**src/rtl/load_store_unit_pkg.sv**
```systemverilog
// Shared constants and types for the load/store unit data cache refill path.
package load_store_unit_pkg;

   localparam int WAYS_NUMBER = 4;
   localparam int WAY_ADDR    = 2;
   localparam int PORT_WIDTH  = 32;
   localparam int TAG_SIZE    = 20;
   localparam int INDEX_SIZE  = 8;
   localparam int BLOCK_WORDS = 4;
   localparam int OFFSET_SIZE = 2;

   typedef enum logic [2:0] {
      IDLE     = 3'd0,
      ALLOCATE = 3'd1,
      REQUEST  = 3'd2,
      REFILL   = 3'd3,
      DONE     = 3'd4
   } refill_state_t;

endpackage

```
**src/rtl/data_cache_victim_select.sv**
```systemverilog
// Victim way selection: first invalid way wins; when the set is full a
// round-robin pointer chooses the way and advances on that allocation.
module data_cache_victim_select #(
   parameter int WAYS_NUMBER = load_store_unit_pkg::WAYS_NUMBER,
   parameter int WAY_ADDR    = load_store_unit_pkg::WAY_ADDR
) (
   input  logic                   clk_i,
   input  logic                   rst_i,
   input  logic [WAYS_NUMBER-1:0] set_valid_i,
   input  logic                   allocate_i,
   output logic [WAY_ADDR-1:0]    victim_o
);

   logic [WAY_ADDR-1:0] rr_ptr_q;
   logic [WAY_ADDR-1:0] rr_ptr_d;
   logic [WAY_ADDR-1:0] first_free;
   logic                any_free;

   // Priority encoder: scanning downwards leaves the lowest free way selected.
   always_comb begin
      any_free   = 1'b0;
      first_free = '0;
      for (int i = WAYS_NUMBER - 1; i >= 0; i--) begin
         if (!set_valid_i[i]) begin
            any_free   = 1'b1;
            first_free = WAY_ADDR'(i);
         end
      end
   end

   assign victim_o = any_free ? first_free : rr_ptr_q;

   // Pointer only moves when it actually supplied the victim.
   always_comb begin
      rr_ptr_d = rr_ptr_q;
      if (allocate_i && !any_free) begin
         rr_ptr_d = (rr_ptr_q == WAY_ADDR'(WAYS_NUMBER - 1)) ? '0 : rr_ptr_q + WAY_ADDR'(1);
      end
   end

   // Round-robin pointer register.
   always_ff @(posedge clk_i or posedge rst_i) begin
      if (rst_i) begin
         rr_ptr_q <= '0;
      end else begin
         rr_ptr_q <= rr_ptr_d;
      end
   end

endmodule

```
**src/rtl/data_cache_refill_controller.sv**
```systemverilog
// Data cache refill controller: on a read miss, allocates a victim way,
// streams the block in from memory and writes it into cache port 0. The tag
// and valid bit are written only with the final word.
//
//  state    | meaning
//  ---------+-----------------------------------------------------------
//  IDLE     | waiting for miss_i; latches tag and index
//  ALLOCATE | victim way chosen and latched
//  REQUEST  | memory request raised until the first word returns
//  REFILL   | remaining words written as they arrive
//  DONE     | one-cycle completion pulse
module data_cache_refill_controller
   import load_store_unit_pkg::refill_state_t;
   import load_store_unit_pkg::IDLE;
   import load_store_unit_pkg::ALLOCATE;
   import load_store_unit_pkg::REQUEST;
   import load_store_unit_pkg::REFILL;
   import load_store_unit_pkg::DONE;
#(
   parameter int WAYS_NUMBER = load_store_unit_pkg::WAYS_NUMBER,
   parameter int WAY_ADDR    = load_store_unit_pkg::WAY_ADDR,
   parameter int PORT_WIDTH  = load_store_unit_pkg::PORT_WIDTH,
   parameter int TAG_SIZE    = load_store_unit_pkg::TAG_SIZE,
   parameter int INDEX_SIZE  = load_store_unit_pkg::INDEX_SIZE,
   parameter int BLOCK_WORDS = load_store_unit_pkg::BLOCK_WORDS,
   parameter int OFFSET_SIZE = load_store_unit_pkg::OFFSET_SIZE
) (
   input  logic                           clk_i,
   input  logic                           rst_i,
   input  logic                           miss_i,
   input  logic [TAG_SIZE-1:0]            miss_tag_i,
   input  logic [INDEX_SIZE-1:0]          miss_index_i,
   input  logic [WAYS_NUMBER-1:0]         set_valid_i,
   output logic                           refill_busy_o,
   output logic                           refill_done_o,
   output logic                           mem_request_o,
   output logic [TAG_SIZE+INDEX_SIZE-1:0] mem_address_o,
   input  logic [PORT_WIDTH-1:0]          mem_data_i,
   input  logic                           mem_valid_i,
   output logic                           cache_write_o,
   output logic [WAY_ADDR-1:0]            cache_way_o,
   output logic [INDEX_SIZE-1:0]          cache_index_o,
   output logic [OFFSET_SIZE-1:0]         cache_offset_o,
   output logic [PORT_WIDTH-1:0]          cache_data_o,
   output logic                           cache_tag_write_o,
   output logic [TAG_SIZE-1:0]            cache_tag_o
);

   refill_state_t          state_q, state_d;
   logic [TAG_SIZE-1:0]    tag_q, tag_d;
   logic [INDEX_SIZE-1:0]  index_q, index_d;
   logic [WAY_ADDR-1:0]    way_q, way_d;
   logic [OFFSET_SIZE-1:0] word_q, word_d;
   logic [WAY_ADDR-1:0]    victim;
   logic                   last_word;

   data_cache_victim_select #(
      .WAYS_NUMBER (WAYS_NUMBER),
      .WAY_ADDR    (WAY_ADDR)
   ) u_victim_select (
      .clk_i       (clk_i),
      .rst_i       (rst_i),
      .set_valid_i (set_valid_i),
      .allocate_i  (state_q == ALLOCATE),
      .victim_o    (victim)
   );

   assign last_word = (word_q == OFFSET_SIZE'(BLOCK_WORDS - 1));

   // Next-state and output decode; everything is zero in IDLE.
   always_comb begin
      state_d           = state_q;
      tag_d             = tag_q;
      index_d           = index_q;
      way_d             = way_q;
      word_d            = word_q;
      refill_busy_o     = 1'b0;
      refill_done_o     = 1'b0;
      mem_request_o     = 1'b0;
      mem_address_o     = '0;
      cache_write_o     = 1'b0;
      cache_way_o       = '0;
      cache_index_o     = '0;
      cache_offset_o    = '0;
      cache_data_o      = '0;
      cache_tag_write_o = 1'b0;
      cache_tag_o       = '0;

      if (state_q != IDLE) begin
         refill_busy_o = 1'b1;
         mem_address_o = {tag_q, index_q};
         cache_way_o   = way_q;
         cache_index_o = index_q;
         cache_tag_o   = tag_q;
      end

      // Memory words are only accepted while the line is being filled.
      if ((state_q == REQUEST) || (state_q == REFILL)) begin
         cache_write_o     = mem_valid_i;
         cache_data_o      = mem_data_i;
         cache_offset_o    = word_q;
         cache_tag_write_o = mem_valid_i && last_word;
         if (mem_valid_i) begin
            word_d = last_word ? '0 : word_q + OFFSET_SIZE'(1);
         end
      end

      case (state_q)
         IDLE: begin
            if (miss_i) begin
               tag_d   = miss_tag_i;
               index_d = miss_index_i;
               state_d = ALLOCATE;
            end
         end
         ALLOCATE: begin
            cache_way_o = victim;
            way_d       = victim;
            state_d     = REQUEST;
         end
         REQUEST: begin
            mem_request_o = 1'b1;
            if (mem_valid_i) begin
               state_d = last_word ? DONE : REFILL;
            end
         end
         REFILL: begin
            if (mem_valid_i && last_word) begin
               state_d = DONE;
            end
         end
         DONE: begin
            refill_done_o = 1'b1;
            state_d       = IDLE;
         end
         default: begin
            state_d = IDLE;
         end
      endcase
   end

   // State and latched request registers; reset aborts any refill in flight.
   always_ff @(posedge clk_i or posedge rst_i) begin
      if (rst_i) begin
         state_q <= IDLE;
         tag_q   <= '0;
         index_q <= '0;
         way_q   <= '0;
         word_q  <= '0;
      end else begin
         state_q <= state_d;
         tag_q   <= tag_d;
         index_q <= index_d;
         way_q   <= way_d;
         word_q  <= word_d;
      end
   end

endmodule
```
**config.mk**
```make
export PLATFORM = ihp-sg13g2
export DESIGN_NAME = data_cache_refill_controller
export DESIGN_NICKNAME = d
export VERILOG_FILES = /design/src/rtl/load_store_unit_pkg.sv /design/src/rtl/data_cache_victim_select.sv /design/src/rtl/data_cache_refill_controller.sv
export SDC_FILE = /design/constraint.sdc
export NUM_CORES = 1
export LEC_CHECK = 0
export ABC_AREA = 1
export BUFFER_PORTS_ARGS = -buffer_cell sg13g2_buf_2
export CAP_MARGIN = 20
export CORE_UTILIZATION = 35
export CTS_BUF_LIST = sg13g2_buf_8
export DETAILED_ROUTE_END_ITERATION = 8
export GPL_TIMING_DRIVEN = 0
export HOLD_SLACK_MARGIN = 0.12
export PLACE_DENSITY = 0.68
export SYNTH_ARGS = -nofsm -noshare
export SYNTH_HDL_FRONTEND = slang
export SYNTH_HIERARCHICAL = 1
export SYNTH_SLANG_ARGS = --single-unit
```
**constraint.sdc**
```tcl
create_clock -name clk_i -period 1.7 [get_ports clk_i]
set_clock_uncertainty 0.2 [all_clocks]
set_input_delay 0.255 -clock clk_i [delete_from_list [all_inputs] [get_ports clk_i]]
set_output_delay 0.255 -clock clk_i [all_outputs]
set_load 0.02 [all_outputs]
```
==> impl_metrics.csv, run 1 <==
group,metric,value,unit
finish,nFillCells,541,
placement,finalWeightedCongestion,0.590,
sta,finalCritPeriodShare,94.2,%
pwr,max-vdd-ir-drop,13.9,mV
synthesis,syn-num-nets,330,
sta,hold_viol_final,0,
route,wl,11700,microns
grt,grt_pass1_vias,2482,
sta,slew_headroom,89.6,%
run_status,status,"finished clean",
floorplan,taps,0,
worst_setup_path,crit_path_end_kind,"flip-flop",
floorplan,io_pins,165,
worst_setup_path,r2r-start,"state_q[1]",
clock_network,clock_latency,170,ps
synthesis,yosysWarnings,4,
synthesis,synthTopCellsByArea,"dfrbpq_1, nor2b_1, nor2_1",
job,maxCapViolCount,0,
route,wl_per_cell,22.7,microns
floorplan,initial_core_util,35.6,%
clock_network,cts_root_buffer,"buf_8",
sta,drv_fanout,0,
pwr,p_leak,0.307,uW
placement,port_buffers,164,
floorplan,row_count,27,
route,vias,2402,
hold_path,worstHoldPathType,"flip-flop to flip-flop",
hold_path,whs_endpoint,"index_q[2]",
placement,hpwl,9030,microns
grt,grt_pass1_wl,17400,microns
worst_setup_path,rrSetupSlack,100,ps
sta,setup_viol_count_final,0,
grt,grt_use_total,8.26,%
route,vias_per_cell,4.66,
sta,tightestPinTransition,260,ps
worst_setup_path,reg2reg_to,"tag_q[5]",
synthesis,yosys.area.top_type,"dfrbpq_1",
synthesis,synth.avg_cell_area,14.3,sq um
finish,area_growth_syn_to_layout,76.7,%
floorplan,fp.dieH,138,microns
synthesis,syn_area,3750,sq um
clock_network,cts_max_level,3,
worst_setup_path,crit_required,1550,ps
sta,period_needed,1600,ps
synthesis,synthCells,262,
route,first_pass_iters,4,
grt,grt_overflow,0,
synthesis,yosysMostFrequentCell,"nor2b_1",
route,drt_iter0_markers,126,
finish,n_antenna_cell,0,
clock_network,cts_tree,"built",
hold_path,min-delay-start,"index_q[2]",
synthesis,synth_cell_type_count,19,
synthesis,yosysSeqAreaShare,48.4,%
sta,max_freq,0.624,GHz
sta,drv_slew,0,
hold_path,whs_path_depth,1,
finish,drive_gt1_share,38.4,%
clock_network,cts_buffer_depth,2,
worst_setup_path,cp_max_fo,8,
clock_network,clk_pin_slew,30,ps
floorplan,core,10500,sq um
pwr,power-per-cell-area,901,nW/um^2
route,ant_nets,0,
worst_setup_path,reg2regPathDepth,9,
grt,antenna_found_initial,0,
clock_network,cts_buffers,9,
route,drc_errors,0,
synthesis,synth_seq_cells,37,
sta,rsz0062_at_grt,"false",
grt,grt_max_degree,9,
worst_setup_path,crit_type,"flip-flop to flip-flop",
floorplan,dieArea,19200,sq um
floorplan,die_w,138,microns
finish,nets,583,
worst_setup_path,cp-start-kind,"flip-flop",
synthesis,ys.flop_type,"dfrbpq_1",
synthesis,synth_top_area_share,48.4,%
synthesis,synthTopCellsByCount,"nor2b_1, dfrbpq_1, nor2_1, buf_1, inv_1",
worst_setup_path,cp.arrival,1450,ps
pwr,power,5960,uW
sta,tns,0,ps
clock_network,cts_sinks,37,
-- per-layer routing --
| metal | track usage (%) | share of wire [%] | wire length, microns | vias to the layer above |
|---|---|---|---|---|
| Metal5 | 0 | 0 | 0 | - |
| Metal4 | 0 | 1.4 | 163 | 0 |
| Metal3 | 13.2 | 47 | 5520 | 21 |
| Metal2 | 20.7 | 52 | 6040 | 1067 |
| Metal1 | - | - | - | 1314 |
-- state kept, by name (all words and copies together) (netlist names) --
signal	cells
state_q	3
word_q	2
u_victim_select/rr_ptr_q	2
tag_q	20
way_q	2
index_q	8
-- metrics by stage --
stage	setup WS, ps	cell area [sq um]	hold WS [ps]	util, %	cells
2_1_floorplan	400	3750	64.8	-	262
3_3_place_gp	91.6	5240	78.5	49.7	426
3_5_place_dp	-60.3	5350	82.3	50.8	442
4_1_cts	3.93	6580	122	62.5	515
5_1_grt	1.00	6620	135	62.9	516
6_report	98.5	6620	117	62.9	516
-- report_power, final --
part	switching [uW]	internal, uW
registers	108	1730
logic	1810	1680
clock network	240	393
total	2150	3810
-- how the worst max path moves through the flow --
stage,startpoint,to,slack (ps)
after global routing,state_q[1],mem_address_o[17],1
after detailed placement,state_q[2],mem_address_o[11],-60
final,state_q[1],tag_q[5],100
after global placement,rst_i,index_q[6],90
after floorplan,state_q[1],mem_address_o[10],400
after CTS,state_q[1],mem_address_o[9],4
-- timing repair --
| item | CTS | global route |
|---|---|---|
| pin swaps | 1 | 1 |
| endpoints found under the setup margin | 36 | 64 |
| setup buffers | 1 | 1 |
| gates resized for setup | 4 | 12 |
| hold buffers | 60 | 0 |
| hold endpoints to repair | 36 | 0 |
-- area by class of cell --
class	count	area, sq um	area share [%]
plain buffers	40	325	4.90
clock buffers	9	212	3.21
clock inverters	3	16.3	0.247
inverters	30	163	2.47
multi-input cells	155	1450	21.9
flip-flops and latches	37	1820	27.5
repair buffers	242	2640	39.9
-- worst max-delay path, cell delays in order, from the launching register on --
cell	delay [ps]
dfrbpq_2	210
nor3_2	100
buf_2	110
nand2_1	50
buf_4	100
buf_2	90
buf_2	110
nor2_1	70
a21oi_1	40
dlygate4sd3_1	390
-- kinds of logic (layout without fill, tap and decap cells) --
logic type,after synthesis,in the layout,synth area share [%]
AO/OA/AOI/OAI,26,26,6.29
flip-flops,37,37,48.4
multiplexers,13,13,6.29
AND/OR/NAND/NOR,115,115,25.7
buffers and inverters,70,324,13.0
XOR/XNOR,1,1,0.387
-- layout by cell type (no fill, tap or decap), types with 11 or more instances in the layout --
cell type	n
a21oi_1	20
buf_1	41
buf_2	176
buf_8	11
dfrbpq_1	34
dlygate4sd3_1	60
inv_1	33
mux2_1	13
nand2_1	19
nor2_1	37
nor2b_1	49
(Power assumes the default switching activity.)
==> run 2: changes to the inputs <==
Settings changed: CORE_MARGIN set to 25.
==> run 2 against run 1 <==
Non-clock buffer count fell by 2. First-iteration DRC count fell by 42%. Critical endpoint is now tag_q[10]. Cell area fell by 0.41%. Core utilization rose by 2.5 points.
==> impl_metrics.csv, run 2 (synthesis results as in run 1) <==
group,metric,value,unit
finish,final_common_cell,"buf_2",
finish,drive_gt1_share,38.9,%
pwr,p_leak,0.282,uW
sta,hold_viol_final,0,
worst_setup_path,reg2regPathDepth,9,
clock_network,clock_latency,170,ps
worst_setup_path,reg2reg_to,"tag_q[10]",
sta,max_freq,0.620,GHz
clock_network,cts_buffer_depth,2,
sta,hold_slack,114,ps
clock_network,clk_pin_slew,30,ps
worst_setup_path,r2r-start,"state_q[2]",
floorplan,initial_core_util,37.1,%
clock_network,cts_tree,"built",
floorplan,core,10100,sq um
sta,finalCritPeriodShare,94.8,%
finish,top_regs,"tag_q (20), index_q (8), state_q (3)",
route,vias_per_cell,4.68,
finish,nFillCells,506,
worst_setup_path,crit_required,1550,ps
clock_network,cts_sinks,37,
worst_setup_path,crit_type,"flip-flop to flip-flop",
route,first_pass_iters,4,
floorplan,row_count,26,
floorplan,taps,0,
floorplan,dieArea,23600,sq um
clock_network,cts_root_buffer,"buf_8",
floorplan,die_w,153,microns
sta,drv_fanout,0,
pwr,power-per-cell-area,909,nW/um^2
placement,finalWeightedCongestion,0.642,
finish,top_register,"tag_q",
grt,grt_pass1_vias,2659,
sta,slew_headroom,89.9,%
worst_setup_path,cp_max_fo,8,
finish,mostFrequentLayoutCells,"buf_2, dlygate4sd3_1, nor2b_1, buf_1, nor2_1",
finish,n_antenna_cell,0,
sta,drv_slew,0,
route,drt_iter0_markers,73,
grt,grt_max_degree,9,
route,wl,13300,microns
run_status,status,"finished clean",
placement,hpwl,10300,microns
route,vias,2403,
pwr,max-vdd-ir-drop,8.35,mV
finish,area_growth_syn_to_layout,75.9,%
hold_path,min-delay-start,"tag_q[0]",
finish,largest_reg_flops,20,
floorplan,fp.dieH,153,microns
grt,antenna_found_initial,0,
clock_network,cts_buffers,9,
grt,grt_overflow,0,
floorplan,io_pins,165,
job,maxCapViolCount,0,
sta,setup_viol_count_final,0,
grt,grt_pass1_wl,19600,microns
sta,tightestPinTransition,254,ps
worst_setup_path,rrSetupSlack,90,ps
worst_setup_path,crit_path_start,"state_q[2]",
route,ant_nets,0,
route,drc_errors,0,
worst_setup_path,cp.arrival,1460,ps
sta,tns,0,ps
finish,nets,581,
grt,grt_use_total,7.65,%
clock_network,cts_max_level,3,
hold_path,worstHoldPathType,"flip-flop to flip-flop",
route,wl_per_cell,25.9,microns
placement,port_buffers,164,
worst_setup_path,crit_path_end_kind,"flip-flop",
worst_setup_path,critPathCapture,"tag_q[10]",
worst_setup_path,cp-start-kind,"flip-flop",
sta,period_needed,1610,ps
==> run 2: cell count changes in the layout (fill, tap and decap cells not counted), sizes merged <==
| cell | before | now |
|---|---|---|
| buf | 231 | 232 |
| dlygate4sd3 | 60 | 57 |
==> run 2: worst min path at each step <==
stage                                        to  slack, ps  cells past startpoint
floorplan           u_victim_select/rr_ptr_q[1]         60                      2
global route                           tag_q[0]        130                      1
detailed placement  u_victim_select/rr_ptr_q[1]         80                      2
CTS                                    tag_q[0]        120                      1
global placement    u_victim_select/rr_ptr_q[1]         80                      2
finish                                 tag_q[0]        110                      1
==> run 2: through the flow <==
| step | cells | setup WS [ps] | utilization [%] | area, sq um | total power, uW |
|---|---|---|---|---|---|
| global route | 514 | -2.00 | 65.3 | 6600 | 6390 |
| CTS | 513 | 8.11 | 64.7 | 6540 | 5940 |
| floorplan | 262 | 400 | - | 3750 | 3570 |
| detailed placement | 443 | -15.2 | 53.1 | 5360 | 4850 |
| global placement | 426 | 92.0 | 51.9 | 5240 | 4750 |
| finish | 514 | 88.4 | 65.3 | 6600 | 6000 |
==> run 2: power by group <==
group          switching, uW  internal [uW]
clock                    242            393
combinational           1860           1660
sequential               109           1730
total                   2210           3790
==> run 2: cell type report <==
class	count	area [sq um]	share of cell area [%]
Buffer	40	325	4.92
Clock buffer	9	212	3.22
Clock inverter	3	16.3	0.248
Inverter	30	163	2.48
Multi-Input combinational cell	155	1460	22.1
Sequential cell	37	1820	27.6
Timing Repair Buffer	240	2600	39.5
==> run 2: critical path, stage by stage, from the launching register on <==
cell,delay [ps]
dfrbpq_2,200
nor3_2,120
buf_2,110
nand2_1,50
buf_4,100
buf_2,90
buf_4,100
nor2_1,80
a21oi_1,50
dlygate4sd3_1,380
==> run 2: what timing repair did <==
item | CTS | global route
cloned | 0 | 0
endpoints found under the hold margin | 36 | 0
pin swaps | 1 | 1
resized for setup | 3 | 16
setup buffers | 1 | 1
hold buffers | 57 | 0
setup endpoints to repair | 16 | 62
==> run 2: layer usage <==
metal | vias up | track usage [%] | routed length (microns)
Metal1 | 1306 | - | -
Metal4 | 0 | 0.153 | 246
Metal3 | 34 | 13.1 | 6610
Metal2 | 1063 | 17.8 | 6480
Metal5 | - | 0 | 0
==> run 3: changes to the inputs <==
Settings changed: BUFFER_PORTS_ARGS -buffer_cell sg13g2_buf_2 to unset, CTS_BUF_LIST sg13g2_buf_8 to sg13g2_buf_4 sg13g2_buf_8 sg13g2_buf_16, DONT_BUFFER_PORTS set to 1, PLACE_DENSITY 0.68 to unset.
==> run 3 against run 2 <==
Count of clock-buffer cells in the layout is the same. Sequential share of layout area grew 6.4 points. Power shrank 12%. Via count shrank 20%. Critical endpoint is now tag_q[13].
==> impl_metrics.csv, run 3 (synthesis results as in run 1) <==
group,metric,value,unit
placement,finalWeightedCongestion,0.696,
clock_network,cts_root_buffer,"buf_4",
pwr,power,5250,uW
route,drc_errors,0,
clock_network,cts_sinks,37,
route,ant_nets,0,
floorplan,row_count,26,
grt,grt_pass1_wl,17000,microns
floorplan,io_pins,165,
finish,nFillCells,562,
route,wl,12700,microns
floorplan,dieArea,23600,sq um
worst_setup_path,cp-start-kind,"flip-flop",
finish,mostFrequentLayoutCells,"dlygate4sd3_1, buf_1, dfrbpq_1, inv_1, nor2b_1",
sta,tightestPinTransition,334,ps
worst_setup_path,crit_path_end_kind,"flip-flop",
pwr,p_leak,0.343,uW
route,vias_per_cell,5.46,
sta,max_freq,0.617,GHz
floorplan,initial_core_util,37.1,%
sta,drv_slew,0,
worst_setup_path,crit_type,"flip-flop to flip-flop",
sta,rsz0062_at_grt,"true",
grt,use_metal4,0,%
placement,port_buffers,0,
pwr,power-per-cell-area,981,nW/um^2
hold_path,worstHoldPathType,"flip-flop to flip-flop",
grt,grt_max_degree,11,
hold_path,whs_path_depth,1,
run_status,status,"finished clean",
worst_setup_path,cp_max_fo,8,
worst_setup_path,cp_slowest_cell,"dlygate4sd3_1",
finish,largest_reg_flops,20,
finish,drive_gt1_share,24.3,%
route,wl_per_cell,35.9,microns
route,first_pass_iters,4,
finish,nets,421,
floorplan,die_w,153,microns
placement,hpwl,9360,microns
pwr,max-vdd-ir-drop,12.6,mV
worst_setup_path,slowest_delay,390,ps
finish,area_growth_syn_to_layout,42.9,%
sta,slew_headroom,86.7,%
floorplan,core,10100,sq um
pwr,pwr-share-clk,7.6,%
clock_network,cts_buffers,9,
grt,antenna_found_initial,0,
sta,drv_fanout,0,
pwr,intPower,3140,uW
grt,grt_pass1_vias,2008,
job,maxCapViolCount,0,
pwr,power_frac_seq,35.0,%
placement,place_ws,-152,ps
grt,busiest_layer,"Metal2",
finish,multi_input_area,1600,sq um
sta,period_needed,1620,ps
sta,finalCritPeriodShare,95.4,%
pwr,p_sw_share,40.2,%
grt,grt_overflow,0,
route,drt_iter0_markers,84,
worst_setup_path,critical-path-top-delay-family,"buffers and inverters",
clock_network,cts_tree,"built",
clock_network,clock_latency,220,ps
clock_network,cts_buffer_depth,2,
worst_setup_path,path_depth,8,
worst_setup_path,cpMostUsedCell,"buf_2",
floorplan,taps,0,
grt,grt_use_total,6.82,%
worst_setup_path,cp.arrival,1530,ps
sta,fin_ws,79.0,ps
finish,final_common_cell,"dlygate4sd3_1",
clock_network,clk_pin_slew,40,ps
grt,grtUsagemetal3,11.6,%
grt,metal2_usage,16.1,%
finish,top_regs,"tag_q (20), index_q (8), state_q (3)",
worst_setup_path,cp_cell_sequence,"nor3_2, buf_2, nand2_2, buf_8, buf_2, buf_2, a21oi_1, dlygate4sd3_1",
finish,n_antenna_cell,0,
pwr,pwr-share-comb,57.3,%
finish,top_register,"tag_q",
finish,seq_area,1820,sq um
worst_setup_path,reg2regPathDepth,8,
floorplan,fp.dieH,153,microns
pwr,power_switching,2110,uW
sta,setup_viol_count_final,0,
clock_network,cts_max_level,3,
route,vias,1932,
worst_setup_path,critPathBufInv,5,
sta,hold_viol_final,0,
worst_setup_path,crit_required,1610,ps
==> run 3: area by class of cell <==
type,instances,area share (%)
buffer,40,8.16
clock buffer,9,2.44
clock inverter,3,0.305
inverter,30,3.05
multi-input combinational,155,29.9
sequential,37,33.9
timing repair buffer,80,22.2
==> run 3: metrics by stage <==
stage / hold WS [ps] / cells / TNS (ps) / cell area (sq um) / utilization [%]
after floorplan: 64.8 / 262 / 0 / 3750 / -
after global placement: 78.2 / 262 / 0 / 3750 / 37.1
after detailed placement: 83.1 / 276 / -1960 / 3850 / 38.1
after CTS: 120 / 348 / 0 / 5060 / 50.2
after global routing: 128 / 354 / -145 / 5360 / 53.1
final: 116 / 354 / 0 / 5360 / 53.1
==> run 3: power by group through the flow <==
stage / Clock [uW] / Combinational (uW) / Sequential [uW]
floorplan: 0 / 1750 / 1820
detailed placement: 0 / 2200 / 1850
finish: 401 / 3010 / 1840
global placement: 0 / 2140 / 1840
CTS: 411 / 2680 / 1830
global route: 452 / 3230 / 1870
==> run 3: what timing repair did <==
action,CTS,global route
setup endpoints to repair,42,56
gates resized for setup,28,53
hold buffers,58,1
setup buffers,2,2
pin swaps,1,2
hold endpoints to repair,41,5
==> run 3: layer usage <==
| layer | part of all wire [%] | wire length, microns |
|---|---|---|
| Metal5 | 0 | 0 |
| Metal4 | 1.2 | 151 |
| Metal3 | 47 | 6030 |
| Metal2 | 51 | 6520 |
==> run 3: final timing paths <==
| kind | end | startpoint | slack [ps] |
|---|---|---|---|
| min in group asynchronous | u_victim_select/rr_ptr_q[1] | rst_i | 380 |
| max | tag_q[13] | state_q[0] | 80 |
| max in group asynchronous | tag_q[9] | rst_i | 210 |
| min reg2reg | index_q[6] | index_q[6] | 120 |
| min | index_q[6] | index_q[6] | 120 |
| max reg2reg | tag_q[13] | state_q[0] | 80 |
==> run 3: worst register-to-register path, stage delays in order (launching register included) <==
cell and delay [ps]:
dfrbpq_2 210, nor3_2 120, buf_2 120, nand2_2 60, buf_8 90, buf_2 80
buf_2 130, a21oi_1 120, dlygate4sd3_1 390
